This run uses the IHP SG13G2 PDK with a modified .lib file. The gates' delay, capacitance and power values were changed, so the results differ from those of the original IHP SG13G2. The other PDK files (.lef, .gds, wire RC) are unchanged.

[config.mk]
export PLATFORM = ihp-sg13g2
export DESIGN_NAME = lr_seq_ctrl_flat
export DESIGN_NICKNAME = d
export VERILOG_FILES = /design/src/rtl/lr_seq_ctrl_if.sv /design/src/rtl/lr_seq_ctrl.sv /design/src/flat_wrapper.sv
export SDC_FILE = /design/constraint.sdc
export NUM_CORES = 1
export LEC_CHECK = 0
export ABC_CLOCK_PERIOD_IN_PS = 1840
export BUFFER_PORTS_ARGS = -buffer_cell sg13g2_buf_1
export CAP_MARGIN = 20
export CORE_AREA = 20 20 83 86
export DETAILED_ROUTE_END_ITERATION = 6
export DIE_AREA = 0 0 103 106
export GPL_ROUTABILITY_DRIVEN = 0
export LIB_FILES = /design/modified/sg13g2_stdcell_typ_1p20V_25C.lib
export PLACE_DENSITY = 0.74
export SLEW_MARGIN = 5
export SYNTH_ARGS = -nofsm -noshare
export SYNTH_HDL_FRONTEND = slang
export SYNTH_SLANG_ARGS = --single-unit
export TNS_END_PERCENT = 20
[constraint.sdc]
create_clock -name clk -period 1.84 [get_ports clk]
set_input_delay 0.184 -clock clk [delete_from_list [all_inputs] [get_ports clk]]
set_output_delay 0.184 -clock clk [all_outputs]
set_load 0.1 [all_outputs]
[src/rtl/lr_seq_ctrl_if.sv]
// Handshake and control bundle between lr_seq_ctrl (master) and the datapath/top level (slave).
interface lr_seq_ctrl_if #(
   parameter int unsigned ADDR_W = 8
);
   logic              start;
   logic              abort;
   logic              div_done;
   logic              ready;
   logic              done;
   logic [ADDR_W-1:0] addr;
   logic              clr;
   logic              acc_en;
   logic [2:0]        op;
   logic              div_go;
   logic              ld_b1;
   logic              ld_b0;
   logic              err_en;

   modport master (
      input  start, abort, div_done,
      output ready, done, addr, clr, acc_en, op, div_go, ld_b1, ld_b0, err_en
   );

   modport slave (
      output start, abort, div_done,
      input  ready, done, addr, clr, acc_en, op, div_go, ld_b1, ld_b0, err_en
   );
endinterface

[src/rtl/lr_seq_ctrl.sv]
// Linear-regression sequencer: sample sweep, b1/b0 coefficient steps with divider handshake.
// Define LR_ERR_EN to add the residual-error sweep (ERR state, err_en).
module lr_seq_ctrl #(
   parameter int unsigned N_SAMPLES = 150,
   parameter int unsigned ADDR_W    = 8
) (
   input logic           clk,
   input logic           rst,
   lr_seq_ctrl_if.master bus
);
   localparam int unsigned OP_W = 3;
   localparam logic [ADDR_W-1:0] LAST_ADDR = ADDR_W'(N_SAMPLES - 1);

   localparam logic [OP_W-1:0] OP_NOP    = 3'd0;
   localparam logic [OP_W-1:0] OP_MUL_A  = 3'd1;
   localparam logic [OP_W-1:0] OP_SUB_A  = 3'd2;
   localparam logic [OP_W-1:0] OP_DIV_B1 = 3'd3;
   localparam logic [OP_W-1:0] OP_MUL_B  = 3'd4;
   localparam logic [OP_W-1:0] OP_SUB_B  = 3'd5;
   localparam logic [OP_W-1:0] OP_DIV_B0 = 3'd6;
`ifdef LR_ERR_EN
   localparam logic [OP_W-1:0] OP_ERR    = 3'd7;
`endif

   typedef enum logic [3:0] {
      S_IDLE,
      S_CLR,
      S_ACC,
      S_MUL,
      S_SUB,
      S_DIV1,
      S_DIV1_W,
      S_MULB,
      S_SUBB,
      S_DIV0,
      S_DIV0_W,
`ifdef LR_ERR_EN
      S_ERR,
`endif
      S_FIN
   } state_e;

   state_e            state_d, state_q;
   logic [ADDR_W-1:0] addr_d, addr_q;
   logic              ready_d, ready_q;
   logic              done_d, done_q;
   logic              clr_d, clr_q;
   logic              acc_en_d, acc_en_q;
   logic              div_go_d, div_go_q;
   logic [OP_W-1:0]   op_d, op_q;
   logic              sweep_c;
`ifdef LR_ERR_EN
   logic              err_en_d, err_en_q;
`endif

   // Next state; abort overrides every transition out of a non-idle state.
   always_comb begin
      state_d = state_q;
      case (state_q)
         S_IDLE:   if (bus.start) state_d = S_CLR;
         S_CLR:    state_d = S_ACC;
         S_ACC:    if (addr_q == LAST_ADDR) state_d = S_MUL;
         S_MUL:    state_d = S_SUB;
         S_SUB:    state_d = S_DIV1;
         S_DIV1:   state_d = S_DIV1_W;
         S_DIV1_W: if (bus.div_done) state_d = S_MULB;
         S_MULB:   state_d = S_SUBB;
         S_SUBB:   state_d = S_DIV0;
         S_DIV0:   state_d = S_DIV0_W;
`ifdef LR_ERR_EN
         S_DIV0_W: if (bus.div_done) state_d = S_ERR;
         S_ERR:    if (addr_q == LAST_ADDR) state_d = S_FIN;
`else
         S_DIV0_W: if (bus.div_done) state_d = S_FIN;
`endif
         S_FIN:    state_d = S_IDLE;
         default:  state_d = S_IDLE;
      endcase
      if (bus.abort && (state_q != S_IDLE)) state_d = S_IDLE;
   end

   // Sample index counts only while staying in a sweep state, otherwise returns to zero.
   always_comb begin
      sweep_c = (state_q == S_ACC);
`ifdef LR_ERR_EN
      sweep_c = sweep_c || (state_q == S_ERR);
`endif
      addr_d = (sweep_c && (state_d == state_q)) ? addr_q + ADDR_W'(1) : '0;
   end

   // Moore outputs decoded from the next state so the registers line up with the state.
   always_comb begin
      ready_d  = 1'b0;
      done_d   = 1'b0;
      clr_d    = 1'b0;
      acc_en_d = 1'b0;
      div_go_d = 1'b0;
      op_d     = OP_NOP;
`ifdef LR_ERR_EN
      err_en_d = 1'b0;
`endif
      case (state_d)
         S_IDLE:   ready_d = 1'b1;
         S_CLR:    clr_d = 1'b1;
         S_ACC:    acc_en_d = 1'b1;
         S_MUL:    op_d = OP_MUL_A;
         S_SUB:    op_d = OP_SUB_A;
         S_DIV1: begin
            op_d     = OP_DIV_B1;
            div_go_d = 1'b1;
         end
         S_DIV1_W: op_d = OP_DIV_B1;
         S_MULB:   op_d = OP_MUL_B;
         S_SUBB:   op_d = OP_SUB_B;
         S_DIV0: begin
            op_d     = OP_DIV_B0;
            div_go_d = 1'b1;
         end
         S_DIV0_W: op_d = OP_DIV_B0;
`ifdef LR_ERR_EN
         S_ERR: begin
            op_d     = OP_ERR;
            err_en_d = 1'b1;
         end
`endif
         S_FIN:    done_d = 1'b1;
         default:  ;
      endcase
   end

   always_ff @(posedge clk or posedge rst) begin
      if (rst) begin
         state_q  <= S_IDLE;
         addr_q   <= '0;
         ready_q  <= 1'b1;
         done_q   <= 1'b0;
         clr_q    <= 1'b0;
         acc_en_q <= 1'b0;
         div_go_q <= 1'b0;
         op_q     <= OP_NOP;
`ifdef LR_ERR_EN
         err_en_q <= 1'b0;
`endif
      end else begin
         state_q  <= state_d;
         addr_q   <= addr_d;
         ready_q  <= ready_d;
         done_q   <= done_d;
         clr_q    <= clr_d;
         acc_en_q <= acc_en_d;
         div_go_q <= div_go_d;
         op_q     <= op_d;
`ifdef LR_ERR_EN
         err_en_q <= err_en_d;
`endif
      end
   end

   assign bus.ready  = ready_q;
   assign bus.done   = done_q;
   assign bus.addr   = addr_q;
   assign bus.clr    = clr_q;
   assign bus.acc_en = acc_en_q;
   assign bus.op     = op_q;
   assign bus.div_go = div_go_q;
`ifdef LR_ERR_EN
   assign bus.err_en = err_en_q;
`else
   assign bus.err_en = 1'b0;
`endif

   // Coefficient loads follow div_done in the same cycle; an abort suppresses them.
   assign bus.ld_b1 = (state_q == S_DIV1_W) && bus.div_done && !bus.abort;
   assign bus.ld_b0 = (state_q == S_DIV0_W) && bus.div_done && !bus.abort;
endmodule

[src/flat_wrapper.sv]
// flat-port wrapper written by rule: the top's interface ports become plain ports
module lr_seq_ctrl_flat 
#(
   parameter int unsigned N_SAMPLES = 150,
   parameter int unsigned ADDR_W    = 8
)
  (clk, rst, bus_start, bus_abort, bus_div_done, bus_ready, bus_done, bus_addr, bus_clr, bus_acc_en, bus_op, bus_div_go, bus_ld_b1, bus_ld_b0, bus_err_en);
  lr_seq_ctrl_if #(.ADDR_W(ADDR_W)) bus_i ();
  input logic clk;
  input logic rst;
  input wire logic [$bits(bus_i.start)-1:0] bus_start;
  input wire logic [$bits(bus_i.abort)-1:0] bus_abort;
  input wire logic [$bits(bus_i.div_done)-1:0] bus_div_done;
  output wire logic [$bits(bus_i.ready)-1:0] bus_ready;
  output wire logic [$bits(bus_i.done)-1:0] bus_done;
  output wire logic [$bits(bus_i.addr)-1:0] bus_addr;
  output wire logic [$bits(bus_i.clr)-1:0] bus_clr;
  output wire logic [$bits(bus_i.acc_en)-1:0] bus_acc_en;
  output wire logic [$bits(bus_i.op)-1:0] bus_op;
  output wire logic [$bits(bus_i.div_go)-1:0] bus_div_go;
  output wire logic [$bits(bus_i.ld_b1)-1:0] bus_ld_b1;
  output wire logic [$bits(bus_i.ld_b0)-1:0] bus_ld_b0;
  output wire logic [$bits(bus_i.err_en)-1:0] bus_err_en;
  assign bus_i.start = bus_start;
  assign bus_i.abort = bus_abort;
  assign bus_i.div_done = bus_div_done;
  assign bus_ready = bus_i.ready;
  assign bus_done = bus_i.done;
  assign bus_addr = bus_i.addr;
  assign bus_clr = bus_i.clr;
  assign bus_acc_en = bus_i.acc_en;
  assign bus_op = bus_i.op;
  assign bus_div_go = bus_i.div_go;
  assign bus_ld_b1 = bus_i.ld_b1;
  assign bus_ld_b0 = bus_i.ld_b0;
  assign bus_err_en = bus_i.err_en;
  lr_seq_ctrl #(.N_SAMPLES(N_SAMPLES), .ADDR_W(ADDR_W)) u_core (.clk(clk), .rst(rst), .bus(bus_i));
endmodule
[ihp-sg13g2_excerpts/config.mk]
# Some lines of ihp-sg13g2/config.mk
# The design's config.mk overrides what is set with ?=.
export DONT_USE_CELLS += \
sg13g2_lgcp_1 \
sg13g2_sighold \
sg13g2_slgcp_1 \
sg13g2_dfrbp_2
export IO_PLACER_V ?= Metal2
export IO_PLACER_H ?= Metal3
export MIN_ROUTING_LAYER    ?= Metal2
export MAX_ROUTING_LAYER    ?= Metal5
[ihp-sg13g2_excerpts/tech.lef]
# Some lines of ihp-sg13g2/lef/sg13g2_tech.lef
LAYER Metal1
  TYPE ROUTING ;
  DIRECTION HORIZONTAL ;
  PITCH 0.42 ;
  WIDTH 0.16 ;
END Metal1
LAYER Metal2
  TYPE ROUTING ;
  DIRECTION VERTICAL ;
  PITCH 0.48 ;
  WIDTH 0.20 ;
END Metal2
LAYER Metal3
  TYPE ROUTING ;
  DIRECTION HORIZONTAL ;
  PITCH 0.42 ;
  WIDTH 0.20 ;
END Metal3
LAYER Metal4
  TYPE ROUTING ;
  DIRECTION VERTICAL ;
  PITCH 0.48 ;
  WIDTH 0.20 ;
END Metal4
LAYER Metal5
  TYPE ROUTING ;
  DIRECTION HORIZONTAL ;
  PITCH 0.42 ;
  WIDTH 0.20 ;
END Metal5
# Some lines of ihp-sg13g2/lef/sg13g2_stdcell.lef
SITE CoreSite
  CLASS CORE ;
  SIZE 0.48 BY 3.78 ;
END CoreSite
[ihp-sg13g2_excerpts/setRC.tcl]
# Some lines of ihp-sg13g2/setRC.tcl
# Resistance in kohm and capacitance in pF, per um of wire. Final timing uses extracted values instead.
set_layer_rc -layer Metal2 -resistance 2.53519E-03 -capacitance 1.69121E-04
set_layer_rc -layer Metal3 -resistance 1.54329E-03 -capacitance 1.82832E-04
set_layer_rc -layer Metal4 -resistance 6.31424E-04 -capacitance 1.66454E-04
set_layer_rc -layer Metal5 -resistance 6.84051E-04 -capacitance 8.57431E-05
set_wire_rc -signal -resistance 2.07259E-03 -capacitance 1.73072E-04
set_wire_rc -clock -resistance 2.48603E-03 -capacitance 1.44812E-04
[ihp-sg13g2_excerpts/modified/cells.lib]
/* modified .lib (not the original values) */
/* An excerpt, not the whole library; the values are the modified ones that the flow read. It holds,
   for a selection of cell families, the type with the most instances after synthesis of the first
   run. It also covers part of the worst setup path after synthesis of the first run. Delay tables
   are given for some arcs of that path, cut to the rows and columns near its slews and loads.
   Further tables are examples, with their first few index points only. Other cells, attributes and
   tables are omitted. */
/* /design/modified/sg13g2_stdcell_typ_1p20V_25C.lib (modified) */
library (sg13g2_stdcell_typ_1p20V_25C) {
  delay_model : table_lookup;
  capacitive_load_unit (1,pf);
  leakage_power_unit : "1pW";
  time_unit : "1ns";
  voltage_unit : "1V";
  nom_voltage : 1.2;
  power_lut_template (POWER_7x7ds1) {
    variable_1 : input_transition_time;
    variable_2 : total_output_net_capacitance;
  }
  lu_table_template (TIMING_DELAY_7x7ds1) {
    variable_1 : input_net_transition;
    variable_2 : total_output_net_capacitance;
  }
  power_lut_template (passive_POWER_7x1ds1) {
    variable_1 : input_transition_time;
  }
  cell (sg13g2_a21oi_1) {
    area : 9.072;
    cell_leakage_power : 156.833;
    pin (Y) {
      direction : "output";
      function : "!((A1*A2)+B1)";
      max_capacitance : 0.3;
    }
    pin (A1) {
      direction : "input";
      capacitance : 0.00337559;
    }
    pin (A2) {
      direction : "input";
      capacitance : 0.00341543;
    }
    pin (B1) {
      direction : "input";
      capacitance : 0.00322368;
    }
  }
  cell (sg13g2_a21oi_2) {
    area : 14.5152;
    pin (Y) {
      direction : "output";
      function : "!((A1*A2)+B1)";
      max_capacitance : 0.6;
      timing () {
        related_pin : "A1";
        timing_sense : negative_unate;
        timing_type : combinational;
        cell_fall (TIMING_DELAY_7x7ds1) {
          index_1 ("0.0966, 0.174");
          index_2 ("0.001, 0.0468, 0.078");
          values ( \
            "0.0771059, 0.212549, 0.290784", \
            "0.097605, 0.257112, 0.339851" \
          );
        }
      }
    }
    pin (A1) {
      direction : "input";
      capacitance : 0.0065106;
    }
    pin (A2) {
      direction : "input";
      capacitance : 0.00680991;
    }
    pin (B1) {
      direction : "input";
      capacitance : 0.00631692;
    }
  }
  cell (sg13g2_and2_1) {
    area : 9.072;
    cell_leakage_power : 251.826;
    pin (X) {
      direction : "output";
      function : "(A*B)";
      max_capacitance : 0.3;
      timing () {
        related_pin : "A";
        timing_sense : positive_unate;
        timing_type : combinational;
        cell_rise (TIMING_DELAY_7x7ds1) {
          index_1 ("0.0186, 0.0966");
          index_2 ("0.001, 0.0234");
          values ( \
            "0.0749162, 0.152643", \
            "0.111291, 0.190117" \
          );
        }
      }
    }
    pin (A) {
      direction : "input";
      capacitance : 0.00269511;
    }
    pin (B) {
      direction : "input";
      capacitance : 0.00268829;
    }
  }
  cell (sg13g2_buf_1) {
    area : 7.2576;
    cell_leakage_power : 210.705;
    pin (X) {
      direction : "output";
      function : "A";
      max_capacitance : 0.3;
      timing () {
        related_pin : "A";
        timing_sense : positive_unate;
        timing_type : combinational;
        cell_rise (TIMING_DELAY_7x7ds1) {
          index_1 ("0.0186, 0.0966, 0.174");
          index_2 ("0.001, 0.0234");
          values ( \
            "0.0477129, 0.110702", \
            "0.0796553, 0.143259", \
            "0.0996365, 0.163948" \
          );
        }
      }
    }
    pin (A) {
      direction : "input";
      capacitance : 0.00285187;
    }
  }
  cell (sg13g2_dfrbpq_1) {
    area : 48.9888;
    cell_leakage_power : 832.141;
    pin (Q) {
      direction : "output";
      function : "IQ";
      max_capacitance : 0.3;
      timing () {
        related_pin : "CLK";
        timing_sense : non_unate;
        timing_type : rising_edge;
        cell_rise (TIMING_DELAY_7x7ds1) {
          index_1 ("0.0186, 0.0966, 0.174");
          index_2 ("0.108, 0.18");
          values ( \
            "0.36959, 0.530923", \
            "0.400356, 0.561793", \
            "0.421002, 0.582375" \
          );
        }
      }
    }
    pin (CLK) {
      direction : "input";
      capacitance : 0.00335131;
      internal_power () {
        rise_power (passive_POWER_7x1ds1) {
          index_1 ("0.0186, 0.0966, 0.174");
          values ( \
            "0.0144713, 0.0139653, 0.0139998" \
          );
        }
      }
    }
    pin (D) {
      direction : "input";
      capacitance : 0.00171774;
    }
    pin (RESET_B) {
      direction : "input";
      capacitance : 0.00615486;
    }
    ff (IQ,IQN) {
      clear : "RESET_B'";
      clocked_on : "CLK";
      next_state : "D";
    }
  }
  cell (sg13g2_inv_1) {
    area : 5.4432;
    cell_leakage_power : 102.695;
    pin (Y) {
      direction : "output";
      function : "!(A)";
      max_capacitance : 0.3;
      timing () {
        related_pin : "A";
        timing_sense : negative_unate;
        timing_type : combinational;
        cell_rise (TIMING_DELAY_7x7ds1) {
          index_1 ("0.0186, 0.0966, 0.174");
          index_2 ("0.001, 0.0234");
          values ( \
            "0.0183026, 0.0755582", \
            "0.0354517, 0.113367", \
            "0.0440188, 0.143317" \
          );
        }
      }
    }
    pin (A) {
      direction : "input";
      capacitance : 0.00375636;
    }
  }
  cell (sg13g2_mux2_1) {
    area : 18.144;
    cell_leakage_power : 472.971;
    pin (X) {
      direction : "output";
      function : "(!S*A0)+(S*A1)";
      max_capacitance : 0.3;
      timing () {
        related_pin : "A0";
        timing_sense : positive_unate;
        timing_type : combinational;
        cell_rise (TIMING_DELAY_7x7ds1) {
          index_1 ("0.0186, 0.0966");
          index_2 ("0.001, 0.0234");
          values ( \
            "0.0917597, 0.173782", \
            "0.133007, 0.215416" \
          );
        }
      }
    }
    pin (A0) {
      direction : "input";
      capacitance : 0.00305861;
    }
    pin (A1) {
      direction : "input";
      capacitance : 0.00317307;
    }
    pin (S) {
      direction : "input";
      capacitance : 0.00555534;
    }
  }
  cell (sg13g2_nand2_1) {
    area : 7.2576;
    cell_leakage_power : 122.681;
    pin (Y) {
      direction : "output";
      function : "!(A*B)";
      max_capacitance : 0.3;
    }
    pin (A) {
      direction : "input";
      capacitance : 0.00357855;
    }
    pin (B) {
      direction : "input";
      capacitance : 0.00369287;
    }
  }
  cell (sg13g2_nand2_2) {
    area : 10.8864;
    pin (Y) {
      direction : "output";
      function : "!(A*B)";
      max_capacitance : 0.6;
      timing () {
        related_pin : "B";
        timing_sense : negative_unate;
        timing_type : combinational;
        cell_fall (TIMING_DELAY_7x7ds1) {
          index_1 ("0.3294, 0.6408");
          index_2 ("0.001, 0.0468");
          values ( \
            "0.0647039, 0.187591", \
            "0.0807703, 0.247515" \
          );
        }
      }
    }
    pin (A) {
      direction : "input";
      capacitance : 0.00693361;
    }
    pin (B) {
      direction : "input";
      capacitance : 0.00708428;
    }
  }
  cell (sg13g2_nor2_1) {
    area : 7.2576;
    cell_leakage_power : 203.163;
    pin (Y) {
      direction : "output";
      function : "!(A+B)";
      max_capacitance : 0.3;
      internal_power () {
        related_pin : "B";
        rise_power (POWER_7x7ds1) {
          index_1 ("0.0186, 0.0966");
          index_2 ("0.001, 0.0234, 0.039");
          values ( \
            "0.00197527, 0.00234472, 0.00234694", \
            "0.0019015, 0.00212074, 0.00215215" \
          );
        }
      }
    }
    pin (A) {
      direction : "input";
      capacitance : 0.00374004;
    }
    pin (B) {
      direction : "input";
      capacitance : 0.00359044;
    }
  }
  cell (sg13g2_nor2b_1) {
    area : 9.072;
    pin (Y) {
      direction : "output";
      function : "!(A+!B_N)";
      max_capacitance : 0.3;
      timing () {
        related_pin : "A";
        timing_sense : negative_unate;
        timing_type : combinational;
        cell_rise (TIMING_DELAY_7x7ds1) {
          index_1 ("0.0966, 0.174, 0.3294");
          index_2 ("0.0648, 0.108, 0.18");
          values ( \
            "0.539921, 0.843553, 1.34871", \
            "0.581945, 0.885445, 1.39039", \
            "0.670501, 0.974767, 1.47995" \
          );
        }
      }
    }
    pin (A) {
      direction : "input";
      capacitance : 0.00359588;
    }
    pin (B_N) {
      direction : "input";
      capacitance : 0.00278709;
    }
  }
  cell (sg13g2_nor4_2) {
    area : 21.7728;
    pin (Y) {
      direction : "output";
      function : "!(A+B+C+D)";
      max_capacitance : 0.6;
      timing () {
        related_pin : "B";
        timing_sense : negative_unate;
        timing_type : combinational;
        cell_rise (TIMING_DELAY_7x7ds1) {
          index_1 ("0.0186, 0.0966");
          index_2 ("0.001, 0.0468");
          values ( \
            "0.12981, 0.465075", \
            "0.160762, 0.497648" \
          );
        }
      }
    }
    pin (A) {
      direction : "input";
      capacitance : 0.00708342;
    }
    pin (B) {
      direction : "input";
      capacitance : 0.00703211;
    }
    pin (C) {
      direction : "input";
      capacitance : 0.00697663;
    }
    pin (D) {
      direction : "input";
      capacitance : 0.00680678;
    }
  }
  cell (sg13g2_o21ai_1) {
    area : 9.072;
    cell_leakage_power : 153.234;
    pin (Y) {
      direction : "output";
      function : "!((A1+A2)*B1)";
      max_capacitance : 0.3;
      timing () {
        related_pin : "A1";
        timing_sense : negative_unate;
        timing_type : combinational;
        cell_rise (TIMING_DELAY_7x7ds1) {
          index_1 ("0.0186, 0.0966");
          index_2 ("0.001, 0.0234, 0.039");
          values ( \
            "0.0755309, 0.252699, 0.374012", \
            "0.107744, 0.289316, 0.410949" \
          );
        }
      }
    }
    pin (A1) {
      direction : "input";
      capacitance : 0.00374242;
    }
    pin (A2) {
      direction : "input";
      capacitance : 0.00370807;
    }
    pin (B1) {
      direction : "input";
      capacitance : 0.00356269;
    }
  }
  cell (sg13g2_or2_1) {
    area : 9.072;
    cell_leakage_power : 134.427;
    pin (X) {
      direction : "output";
      function : "(A+B)";
      max_capacitance : 0.3;
      timing () {
        related_pin : "A";
        timing_sense : positive_unate;
        timing_type : combinational;
        cell_rise (TIMING_DELAY_7x7ds1) {
          index_1 ("0.0186, 0.0966, 0.174");
          index_2 ("0.001, 0.0234");
          values ( \
            "0.045657, 0.0990962", \
            "0.0757596, 0.129623", \
            "0.0951726, 0.14974" \
          );
        }
      }
    }
    pin (A) {
      direction : "input";
      capacitance : 0.00266625;
    }
    pin (B) {
      direction : "input";
      capacitance : 0.00248089;
    }
  }
  cell (sg13g2_tielo) {
    area : 7.2576;
    cell_leakage_power : 90.2429;
    pin (L_LO) {
      direction : "output";
      function : "0";
    }
  }
  cell (sg13g2_xnor2_1) {
    area : 14.5152;
    cell_leakage_power : 241.511;
    pin (Y) {
      direction : "output";
      function : "!(A^B)";
      max_capacitance : 0.3;
      timing () {
        related_pin : "A";
        timing_sense : non_unate;
        timing_type : combinational;
        cell_rise (TIMING_DELAY_7x7ds1) {
          index_1 ("0.0186, 0.0966, 0.174");
          index_2 ("0.001, 0.0234");
          values ( \
            "0.0451488, 0.154724", \
            "0.0680084, 0.181424", \
            "0.0822092, 0.204485" \
          );
        }
      }
      internal_power () {
        related_pin : "B";
        rise_power (POWER_7x7ds1) {
          index_1 ("0.0186, 0.0966, 0.174");
          index_2 ("0.001, 0.0234");
          values ( \
            "0.00978423, 0.00974357", \
            "0.00936949, 0.0095634", \
            "0.00937635, 0.00958054" \
          );
        }
      }
    }
    pin (A) {
      direction : "input";
      capacitance : 0.00573423;
    }
    pin (B) {
      direction : "input";
      capacitance : 0.00519008;
    }
  }
}
# results with the modified .lib
Word level (Yosys, flattened, before mapping)
Index checks and enable logic that the tools add are counted.
{"block": "classes", "n_addsub": 1, "eq_ne": 23, "n_mux": 13, "reduce_logical": 13}
{"cell": "$pmux 4 s11", "count": 1}
{"cell": "$eq 4x3->1 const B", "count": 8}
{"cell": "$eq 4x4->1 const B", "count": 7}
{"cell": "$mux 4", "count": 5}
{"cell": "$pmux 3 s6", "count": 1}
{"cell": "$eq 4x2->1 const B", "count": 4}
{"cell": "$add 8x1->8 const B", "count": 1}
{"cell": "$eq 4x1->1 const B", "count": 2}
{"cell": "$eq 8x8->1 const B", "count": 1}
{"cell": "$logic_not 4->1", "count": 2}
{"cell": "$mux 8", "count": 1}
{"cell": "$logic_and 1x1->1", "count": 6}
{"cell": "$reduce_or 2->1", "count": 3}
{"cell": "$mux 1", "count": 5}
{"cell": "$eq 4x4->1", "count": 1}
{"cell": "$reduce_bool 4->1", "count": 1}
{"cell": "$logic_not 1->1", "count": 1}
{"block": "totals", "regBits": 20}

Depth between registers and ports, before layout
Gate-level depths: netlist of the first run.
{"block": "depth", "ltp_word": 7, "mapped_depth": 6, "mapped_depth_nobuf": 5}

Worst setup path after synthesis of the first run
Ideal clock, no wire load.
{"block": "synth_timing", "kind": "reg2out", "start": "register u_core.bus.addr[0] (netlist name)", "end": "output port bus_ld_b1", "arrival_ps": 1738, "setup_slack_ps": -82, "stages_incl_launch_ff": 5, "cell_sequence": "dfrbpq_1 > nand2_2 > nor4_2 > a21oi_2 > nor2b_1"}
{"item": "to (decl)", "line_no": "flat_wrapper.sv:21", "text": "output wire logic [$bits(bus_i.ld_b1)-1:0] bus_ld_b1;"}

Worst setup path after layout of the first run
{"block": "layout_timing", "start": "register u_core.state_q[1]", "end": "output port bus_ld_b1"}
{"block": "layout_via", "elab_chain_cells": 3}
{"item": "from (decl)", "line_no": "lr_seq_ctrl.sv:43", "text": "state_e state_d, state_q;"}
{"item": "from (signal assigned)", "line_no": "lr_seq_ctrl.sv:145", "text": "state_q <= state_d;"}
{"item": "$eq 4x3->1", "line_no": "lr_seq_ctrl.sv:173", "text": "assign bus.ld_b1 = (state_q == S_DIV1_W) && bus.div_done && !bus.abort;"}
{"item": "$logic_and 1x1->1 (2 in series)", "line_no": "lr_seq_ctrl.sv:173"}
Every way passes these cells.

The excerpt's cells in the synthesized netlist of the first run
{"cell": "dfrbpq_1", "count": 20, "total_area_um2": 979.8}
{"cell": "nor2_1", "count": 13, "total_area_um2": 94.3}
{"cell": "xnor2_1", "count": 6, "total_area_um2": 87.1}
{"cell": "and2_1", "count": 6, "total_area_um2": 54.4}
{"cell": "nand2_1", "count": 6, "total_area_um2": 43.5}
{"cell": "a21oi_1", "count": 5, "total_area_um2": 45.4}
{"cell": "nor2b_1", "count": 4, "total_area_um2": 36.3}
{"cell": "or2_1", "count": 4, "total_area_um2": 36.3}
{"cell": "buf_1", "count": 4, "total_area_um2": 29.0}
{"cell": "inv_1", "count": 4, "total_area_um2": 21.8}
{"cell": "a21oi_2", "count": 2, "total_area_um2": 29.0}
{"cell": "o21ai_1", "count": 2, "total_area_um2": 18.1}
{"cell": "nor4_2", "count": 1, "total_area_um2": 21.8}
{"cell": "mux2_1", "count": 1, "total_area_um2": 18.1}
{"cell": "nand2_2", "count": 1, "total_area_um2": 10.9}
{"cell": "tielo", "count": 1, "total_area_um2": 7.3}
{"cell": "types not in the excerpt (14)", "count": 32, "total_area_um2": 382.8}
{"cell": "all cells", "count": 112, "total_area_um2": 1916.0}

Cell delays on the worst setup path before layout of the first run
Ideal clock, no wire load.
{"block": "synth_launch", "kind": "reg2out", "launch_clock_arrival_ns": 0.0000}
{"cell": "dfrbpq_1", "arc": "CLK->Q", "edges": "rise->rise", "input_transition_ns": 0.0000, "fanout": 7, "load_cap_pF": 0.1267, "cell_delay_ns": 0.4041}
{"cell": "nand2_2", "arc": "B->Y", "edges": "rise->fall", "input_transition_ns": 0.4190, "fanout": 1, "load_cap_pF": 0.0070, "cell_delay_ns": 0.0872}
{"cell": "nor4_2", "arc": "B->Y", "edges": "fall->rise", "input_transition_ns": 0.0628, "fanout": 2, "load_cap_pF": 0.0092, "cell_delay_ns": 0.2073}
{"cell": "a21oi_2", "arc": "A1->Y", "edges": "rise->fall", "input_transition_ns": 0.1721, "fanout": 10, "load_cap_pF": 0.0346, "cell_delay_ns": 0.2138}
{"cell": "nor2b_1", "arc": "A->Y", "edges": "fall->rise", "input_transition_ns": 0.1672, "fanout": 1, "load_cap_pF": 0.1000, "cell_delay_ns": 0.8255}
{"block": "synth_capture", "arrival_ns": 1.7379, "required_ns": 1.6560, "setup_slack_ns": -0.0819}

# results with the modified .lib
==> results of run 1 <==
## final cells by class
cell class	instances	share of cell area, %
clock buffer	5	2.16
timing repair buffer	28	9.77
sequential	20	46.7
tie	1	0.346
multi-input combinational	80	40.0
inverter	4	1.04
## placed cells by master (no fill, tap or decap), drive strengths merged
cell type,synthesis,layout
buf,7,33
dfrbpq,20,20
nor2,14,14
nor3,8,8
nand2,7,7
a21oi,7,7
and2,6,6
xnor2,6,6
nand2b,5,5
inv,4,4
or2,4,4
xor2,4,4
nor2b,4,4
a221oi,3,3
o21ai,2,2
a21o,2,2
nand3,2,2
nor4,2,2
or4,1,1
and4,1,1
nand3b,1,1
mux2,1,1
tielo,1,1
## critical path: cells and delay by family (launching register included)
| family | cells | cell delay, ns |
|---|---|---|
| flip-flops | 1 | 0.23 |
| AND/OR/NAND/NOR | 4 | 0.64 |
| buffers and inverters | 1 | 0.22 |
| XOR/XNOR | 1 | 0.08 |
## sequential cells by signal, summed over array words and instances, names as in the netlist
name               count
u_core.bus.addr        8
u_core.state_q         4
u_core.bus.op          3
u_core.bus.acc_en      1
u_core.bus.clr         1
u_core.bus.div_go      1
u_core.bus.done        1
u_core.bus.ready       1
## worst paths after layout
check | from | slack [ns] | end | depth (start not counted)
min in group asynchronous | rst | 0.29 | u_core.state_q[1] | 2
min | bus_start | 0.18 | u_core.bus.clr | 3
max | u_core.state_q[1] | 0.29 | bus_ld_b1 | 6
max in group asynchronous | rst | 1.24 | u_core.bus.clr | 3
max reg2reg | u_core.state_q[3] | 0.54 | u_core.bus.ready | 6
min reg2reg | u_core.bus.addr[4] | 0.31 | u_core.bus.addr[4] | 2
## cells by family after synthesis
logic type,synth area share (%)
AND/OR/NAND/NOR,26.7
flip-flops,51.1
AO/OA/AOI/OAI,8.43
buffers and inverters,4.83
XOR/XNOR,7.58
multiplexers,0.947
other,0.379
## layer usage
metal / track usage (%) / part of all wire (%) / vias up
Metal5: 0 / 0 / -
Metal4: 0 / 2.4 / 0
Metal1: - / - / 438
Metal3: 7.08 / 48 / 16
Metal2: 10.4 / 50 / 372
## metrics by stage
stage          hold WS [ns]  power (W)
2_1_floorplan         0.251    0.00137
3_3_place_gp          0.295    0.00145
3_5_place_dp          0.301    0.00145
4_1_cts               0.169    0.00162
5_1_grt               0.170    0.00167
6_report              0.180    0.00161
## where the power goes
part | internal (W) | switching [W]
Combinational | 0.000159 | 0.000337
Sequential | 0.000898 | 0.0000430
Clock | 0.0000706 | 0.0000976
Total | 0.00113 | 0.000478
==> key figures, run 1 <==
Yosys
  • Top-area cell type share of the netlist area: between 50% and 60%
  • Main flop type after synthesis: dfrbpq_1
  • Avg Synthesized Cell Area: 17.1 sq um
  • Synth area leader: dfrbpq_1
  • Cells after Synth: between 100 and 150
  • Sequential area share after synthesis: 51.1%
  • Commonest cells post-synth: dfrbpq_1 (20), nor2_1 (13), nor3_1 (8)
  • Synthesized Nets: 117
  • Top-count cell post-synth: dfrbpq_1
  • Yosys Warn Count: 1
  • Area contributors post-synth: dfrbpq_1 (51%), nor2_1 (4.9%), xnor2_1 (4.5%)
  • Yosys reg bits: 20
  • Post-synthesis cell area: 1920 sq um
  • Post-synth cell types: 30

Timing
  • Max-fanout violation count: 0
  • Hold Fails Final Rpt: 0
  • RSZ-0062 raised after global routing: no
  • Period minus WS final: between 1.5 and 2 ns
  • Final clock skew: around 0.0075 ns
  • Slew headroom: roughly 84%
  • Slew @ Worst Pin: 0.409 ns
  • Worst Setup Slack, final: roughly 0.3 ns
  • Fin Setup TNS: 0 ns
  • Tcrit/Tclk final: roughly 84%
  • Slew Viols, Final: 0
  • # setup viols final: 0
  • Peak Freq: 646 MHz

Detailed routing
  • DR iter-0 viols: 50
  • Post-DRT Antenna Nets: 0
  • Vias per cell: 5.99
  • WL Metal2: roughly 1500 um
  • DR WL Metal4: ~73 um
  • First-pass iteration count of the detailed router: 4
  • Total Routed Length: just over 3000 um
  • WL/cell: roughly 22 um
  • DRC: 0
  • Length of routed Metal3 wiring: roughly 1500 um
  • Vias: about 830

Power
  • P per Cell Area: 765 nW/um^2
  • VDD IR max: ~4700 uV
  • Leak: 176 nW

Clocking
  • Root Driver: buf_2
  • Clock Path Buffers: 2
  • Reg clk slew, reported paths: ~0.070 ns
  • Clock tree sinks: 20
  • CTS tree: built
  • Cts repair resizes: 0
  • CTS buffer count: 5
  • Htree depth: 2
  • Post-CTS setup buffer count: 0
  • Hold Buf Count CTS: 0
  • Clk Latency, worst-skew pair: 0.19 ns

Global route
  • Total grt overflow: 0
  • First-pass GRT wire length: approximately 5000 um
  • Largest net degree at the start of global routing: 9
  • Initial antenna violation count: 0
  • Overall routing resource usage: 4.26%
  • Vias in the first global route: 844

Place
  • Placed Cells: 133
  • Pre-CTS setup slack: around 0.5 ns
  • Number of I/O port buffers: 22
  • Hpwl dp: roughly 2400 um
  • Placed cell areas: roughly 2000 sq um

Floorplanning
  • Die H: 106 um
  • Std-Cell Rows: 16
  • Initial Util: between 50% and 60%
  • Well Taps: 0
  • Die footprint: approximately 11000 sq um
  • I/O pin total: 24
  • Die width: 103 um
  • Core region area: about 3800 sq um

Critical path
  • Critical path's slowest cell: dfrbpq_1
  • Critical Path, Cell by Cell: and2_1 -> xnor2_1 -> nor3_1 -> and2_1 -> nor2b_2 -> buf_2
  • Worst setup path class: flip-flop to primary output
  • Critical path peak fanout: 7
  • Required @ worst endpoint: around 1.7 ns
  • CP startpoint kind: flip-flop
  • Crit path top cell by count: and2_1
  • CP peak stage delay: approximately 0.23 ns
  • Worst setup EP type: primary output
  • Crit path arrival time: between 1 and 1.5 ns

Cells and area
  • Ratio of cells with drive above 1 in the final layout: 11.6%
  • Final std cells w/o fill: around 140
  • Ant diodes: 0
  • Multi-input logic area: 840 sq um
  • Finished Cell Area: between 2000 and 2500 sq um
  • Final core utilization: a little under three fifths
  • Area Growth Syn to Fin: 9.56%
  • Register area: 980 sq um
  • Nets: about 150
  • Filler instances: approximately 220

Min path
  • Hold Path Class: input pin to flip-flop

Flow run
  • Max-cap violations: 0

Outcome
  • Status: finished clean
(Power assumes the default switching activity.)
==> run 2: changes to the inputs <==
--- a/config.mk
+++ b/config.mk
@@ -5,15 +5,16 @@
 export SDC_FILE = /design/constraint.sdc
 export NUM_CORES = 1
 export LEC_CHECK = 0
-export ABC_CLOCK_PERIOD_IN_PS = 1840
+export ABC_AREA = 1
+export ABC_CLOCK_PERIOD_IN_PS = 1300
 export BUFFER_PORTS_ARGS = -buffer_cell sg13g2_buf_1
 export CAP_MARGIN = 20
-export CORE_AREA = 20 20 83 86
+export CORE_MARGIN = 20
+export CORE_UTILIZATION = 49
 export DETAILED_ROUTE_END_ITERATION = 6
-export DIE_AREA = 0 0 103 106
 export GPL_ROUTABILITY_DRIVEN = 0
 export LIB_FILES = /design/modified/sg13g2_stdcell_typ_1p20V_25C.lib
-export PLACE_DENSITY = 0.74
+export PLACE_DENSITY = 0.77
 export SLEW_MARGIN = 5
 export SYNTH_ARGS = -nofsm -noshare
 export SYNTH_HDL_FRONTEND = slang
==> constraint.sdc (replaced) <==
create_clock -name clk -period 1.3 [get_ports clk]
set_input_delay 0.13 -clock clk [delete_from_list [all_inputs] [get_ports clk]]
set_output_delay 0.13 -clock clk [all_outputs]
set_load 0.1 [all_outputs]
# results with the modified .lib
==> run 2 against run 1 <==
Compared with the run above:
- largest power group unchanged
- global-route usage up 0.24 points
- core utilization up 6.4 points
- sequential power up 41%
- total power up 46%
- wire length down 0.92%
- critical path type unchanged
==> key figures, run 2 <==
Floorplanning
  • Core region area: approximately 3500 sq um
  • Well Taps: 0
  • Die H: between 100 and 150 um
  • I/O pin total: 24
  • Initial Util: 54.3%
  • Die width: 103 um
  • Std-Cell Rows: 15
  • Die footprint: between 10000 and 15000 sq um

Critical path
  • Critical Path, Cell by Cell: inv_2 -> nand2b_1 -> inv_2 -> nand3_1 -> nand2_1 -> inv_1 -> nand2_2 -> nand2_1 -> inv_1 -> nand2_1 -> inv_1 -> buf_8
  • Critical path's slowest cell: dfrbpq_1
  • Worst R2R End: u_core.bus.addr[7]
  • Crit path arrival time: between 1 and 1.5 ns
  • Worst setup EP type: primary output
  • Reg2Reg Depth: 12
  • Worst setup path class: flip-flop to primary output
  • R2R Setup Slk: 0.27 ns
  • Worst R2R Start: u_core.state_q[1]
  • CP top delay family: simple AND/OR/NAND/NOR gates
  • CP startpoint kind: flip-flop
  • Critical path peak fanout: 5
  • CP peak stage delay: between 0.15 and 0.2 ns
  • Worst path buffer plus inverter count: 6
  • Required @ worst endpoint: about 1.2 ns

Cells and area
  • Nets: about 180
  • Filler instances: about 190
  • Ratio of cells with drive above 1 in the final layout: approximately an eighth
  • Commonest non-fill, non-tap cell in the layout: nand2_1
  • Largest register FFs: 8
  • Area Growth Syn to Fin: 14.4%
  • Leading cell types in the layout, fill and taps excluded: nand2_1 (39), inv_1 (32), buf_1 (26)
  • Ant diodes: 0
  • Final core utilization: 62.1%

Yosys
  • Main flop type after synthesis: dfrbpq_1
  • Yosys reg bits: 20
  • Cells after Synth: 139
  • Avg Synthesized Cell Area: 13.8 sq um
  • Top-area cell type share of the netlist area: around half
  • Synthesized Nets: roughly 140
  • Commonest cells post-synth: nand2_1 (39), inv_1 (33), dfrbpq_1 (20)
  • Area contributors post-synth: dfrbpq_1 (51%), nand2_1 (15%), inv_1 (9.4%)
  • Post-synth cell types: 17
  • Synth area leader: dfrbpq_1
  • Sequential area share after synthesis: 51.0%
  • Post-synthesis cell area: between 1500 and 2000 sq um
  • Top-count cell post-synth: nand2_1
  • Yosys Warn Count: 1

Clocking
  • Htree depth: 2
  • Root Driver: buf_2
  • Reg clk slew, reported paths: ~0.060 ns
  • CTS tree: built
  • Clock Path Buffers: 2
  • Clock tree sinks: 20
  • CTS buffer count: 5
  • Clk Latency, worst-skew pair: 0.19 ns
  • Hold Buf Count CTS: 0

Detailed routing
  • Post-DRT Antenna Nets: 0
  • Vias: between 800 and 900
  • DRC: 0
  • DR iter-0 viols: 67
  • Vias per cell: about 4.9
  • WL/cell: around 18 um
  • First-pass iteration count of the detailed router: 4
  • Total Routed Length: ~3000 um

Timing
  • Final clock skew: slightly below 0.004 ns
  • Slew headroom: 83.6%
  • Slew @ Worst Pin: just over 0.4 ns
  • RSZ-0062 raised after global routing: no
  • Worst Setup Slack, final: approximately 0.13 ns
  • # setup viols final: 0
  • Fin Setup TNS: 0 ns
  • Slew Viols, Final: 0
  • Peak Freq: ~860 MHz
  • Period minus WS final: around 1.2 ns
  • Hold Fails Final Rpt: 0
  • Max-fanout violation count: 0
  • Tcrit/Tclk final: ~90%

Min path
  • Hold Path End: u_core.bus.done
  • Hold Path Class: input pin to flip-flop
  • Hold depth: 3
  • Hold Startpoint: bus_div_done

Place
  • Hpwl dp: around 2500 um
  • Pre-CTS setup slack: roughly 0.25 ns
  • Number of I/O port buffers: 22

Global route
  • Initial antenna violation count: 0
  • Vias in the first global route: between 800 and 900
  • Total grt overflow: 0
  • Overall routing resource usage: approximately 4.5%
  • Largest net degree at the start of global routing: 9
  • First-pass GRT wire length: approximately 5100 um

Power
  • VDD IR max: 6570 uV
  • Leak: ~150 nW
  • Power Total: 0.00234 W
  • P per Cell Area: approximately 1100 nW/um^2

Outcome
  • Status: finished clean

Flow run
  • Max-cap violations: 0
-- run 2: cell types whose count changed in the layout (fill, tap and decap cells not counted), sizes merged, moves of 3 or more --
cell	delta
nand2	+37
inv	+33
nand3	+14
nor2	-10
nor3	-8
a21oi	-7
and2	-6
nor2b	-4
or2	-4
a221oi	-3
nand4	+3
-- run 2: kinds of logic (layout without fill, tap and decap cells) --
kind of cell,Yosys count,in the layout,share of synthesized area [%]
other cells,1,1,0.378
flops,20,20,51.0
simple gates,73,73,31.7
buf+inv,38,70,11.6
xor+xnor,7,7,5.29
-- run 2: worst reg2reg max path, stage delays in order, from the launching register on --
cell,delay [ns]
dfrbpq_1,0.19
nand2b_1,0.10
inv_2,0.04
nand3_1,0.04
nand2_1,0.05
inv_1,0.04
nand2_2,0.07
nand2_2,0.06
nand2_2,0.06
inv_4,0.02
buf_1,0.15
nand2_1,0.06
nor2_1,0.06
-- run 2: cell type report --
cell class	count	area, sq um	area share (%)
Sequential cell	20	983	44.8
Multi-Input combinational cell	80	720	32.8
Timing Repair Buffer	28	221	10.1
Inverter	37	218	9.92
Clock buffer	5	45.4	2.07
Tie cell	1	7.26	0.331
-- run 2: repair_timing --
item / in CTS / in global routing
hold endpoints to repair: 0 / 0
setup buffers: 0 / 1
resized for setup: 0 / 3
endpoints found under the setup margin: 0 / 1
-- run 2: worst max path at each step --
stage / start / endpoint / slack, ns / cells past startpoint
finish: u_core.state_q[0] / bus_ld_b1 / 0.13 / 12
global route: u_core.state_q[2] / bus_ld_b1 / 0.008 / 12
CTS: u_core.state_q[2] / bus_ld_b1 / 0.09 / 12
detailed placement: u_core.state_q[3] / u_core.bus.addr[7] / 0.25 / 13
global placement: u_core.state_q[2] / u_core.bus.addr[7] / 0.31 / 13
floorplan: u_core.state_q[0] / u_core.bus.done / -0.09 / 3
-- run 2: layer usage --
metal | GRT usage, % | routed length, um | vias up
Metal5 | 0 | 0 | -
Metal4 | 0 | 52 | 0
Metal3 | 5.72 | 1080 | 13
Metal2 | 13.3 | 1900 | 337
Metal1 | - | - | 488
-- run 2: metrics by stage --
step                      cells  cell area, sq um  hold WS [ns]
after detailed placement    165              2140         0.292
after CTS                   170              2180        0.0937
final                       171              2200         0.117
after floorplan             139              1930         0.214
after global routing        171              2200         0.104
after global placement      165              2140         0.285
-- run 2: power breakdown --
part / internal [W] / switching [W]
registers: 0.00129 / 0.0000389
clock network: 0.0000998 / 0.000135
logic: 0.000225 / 0.000556
total: 0.00161 / 0.000730
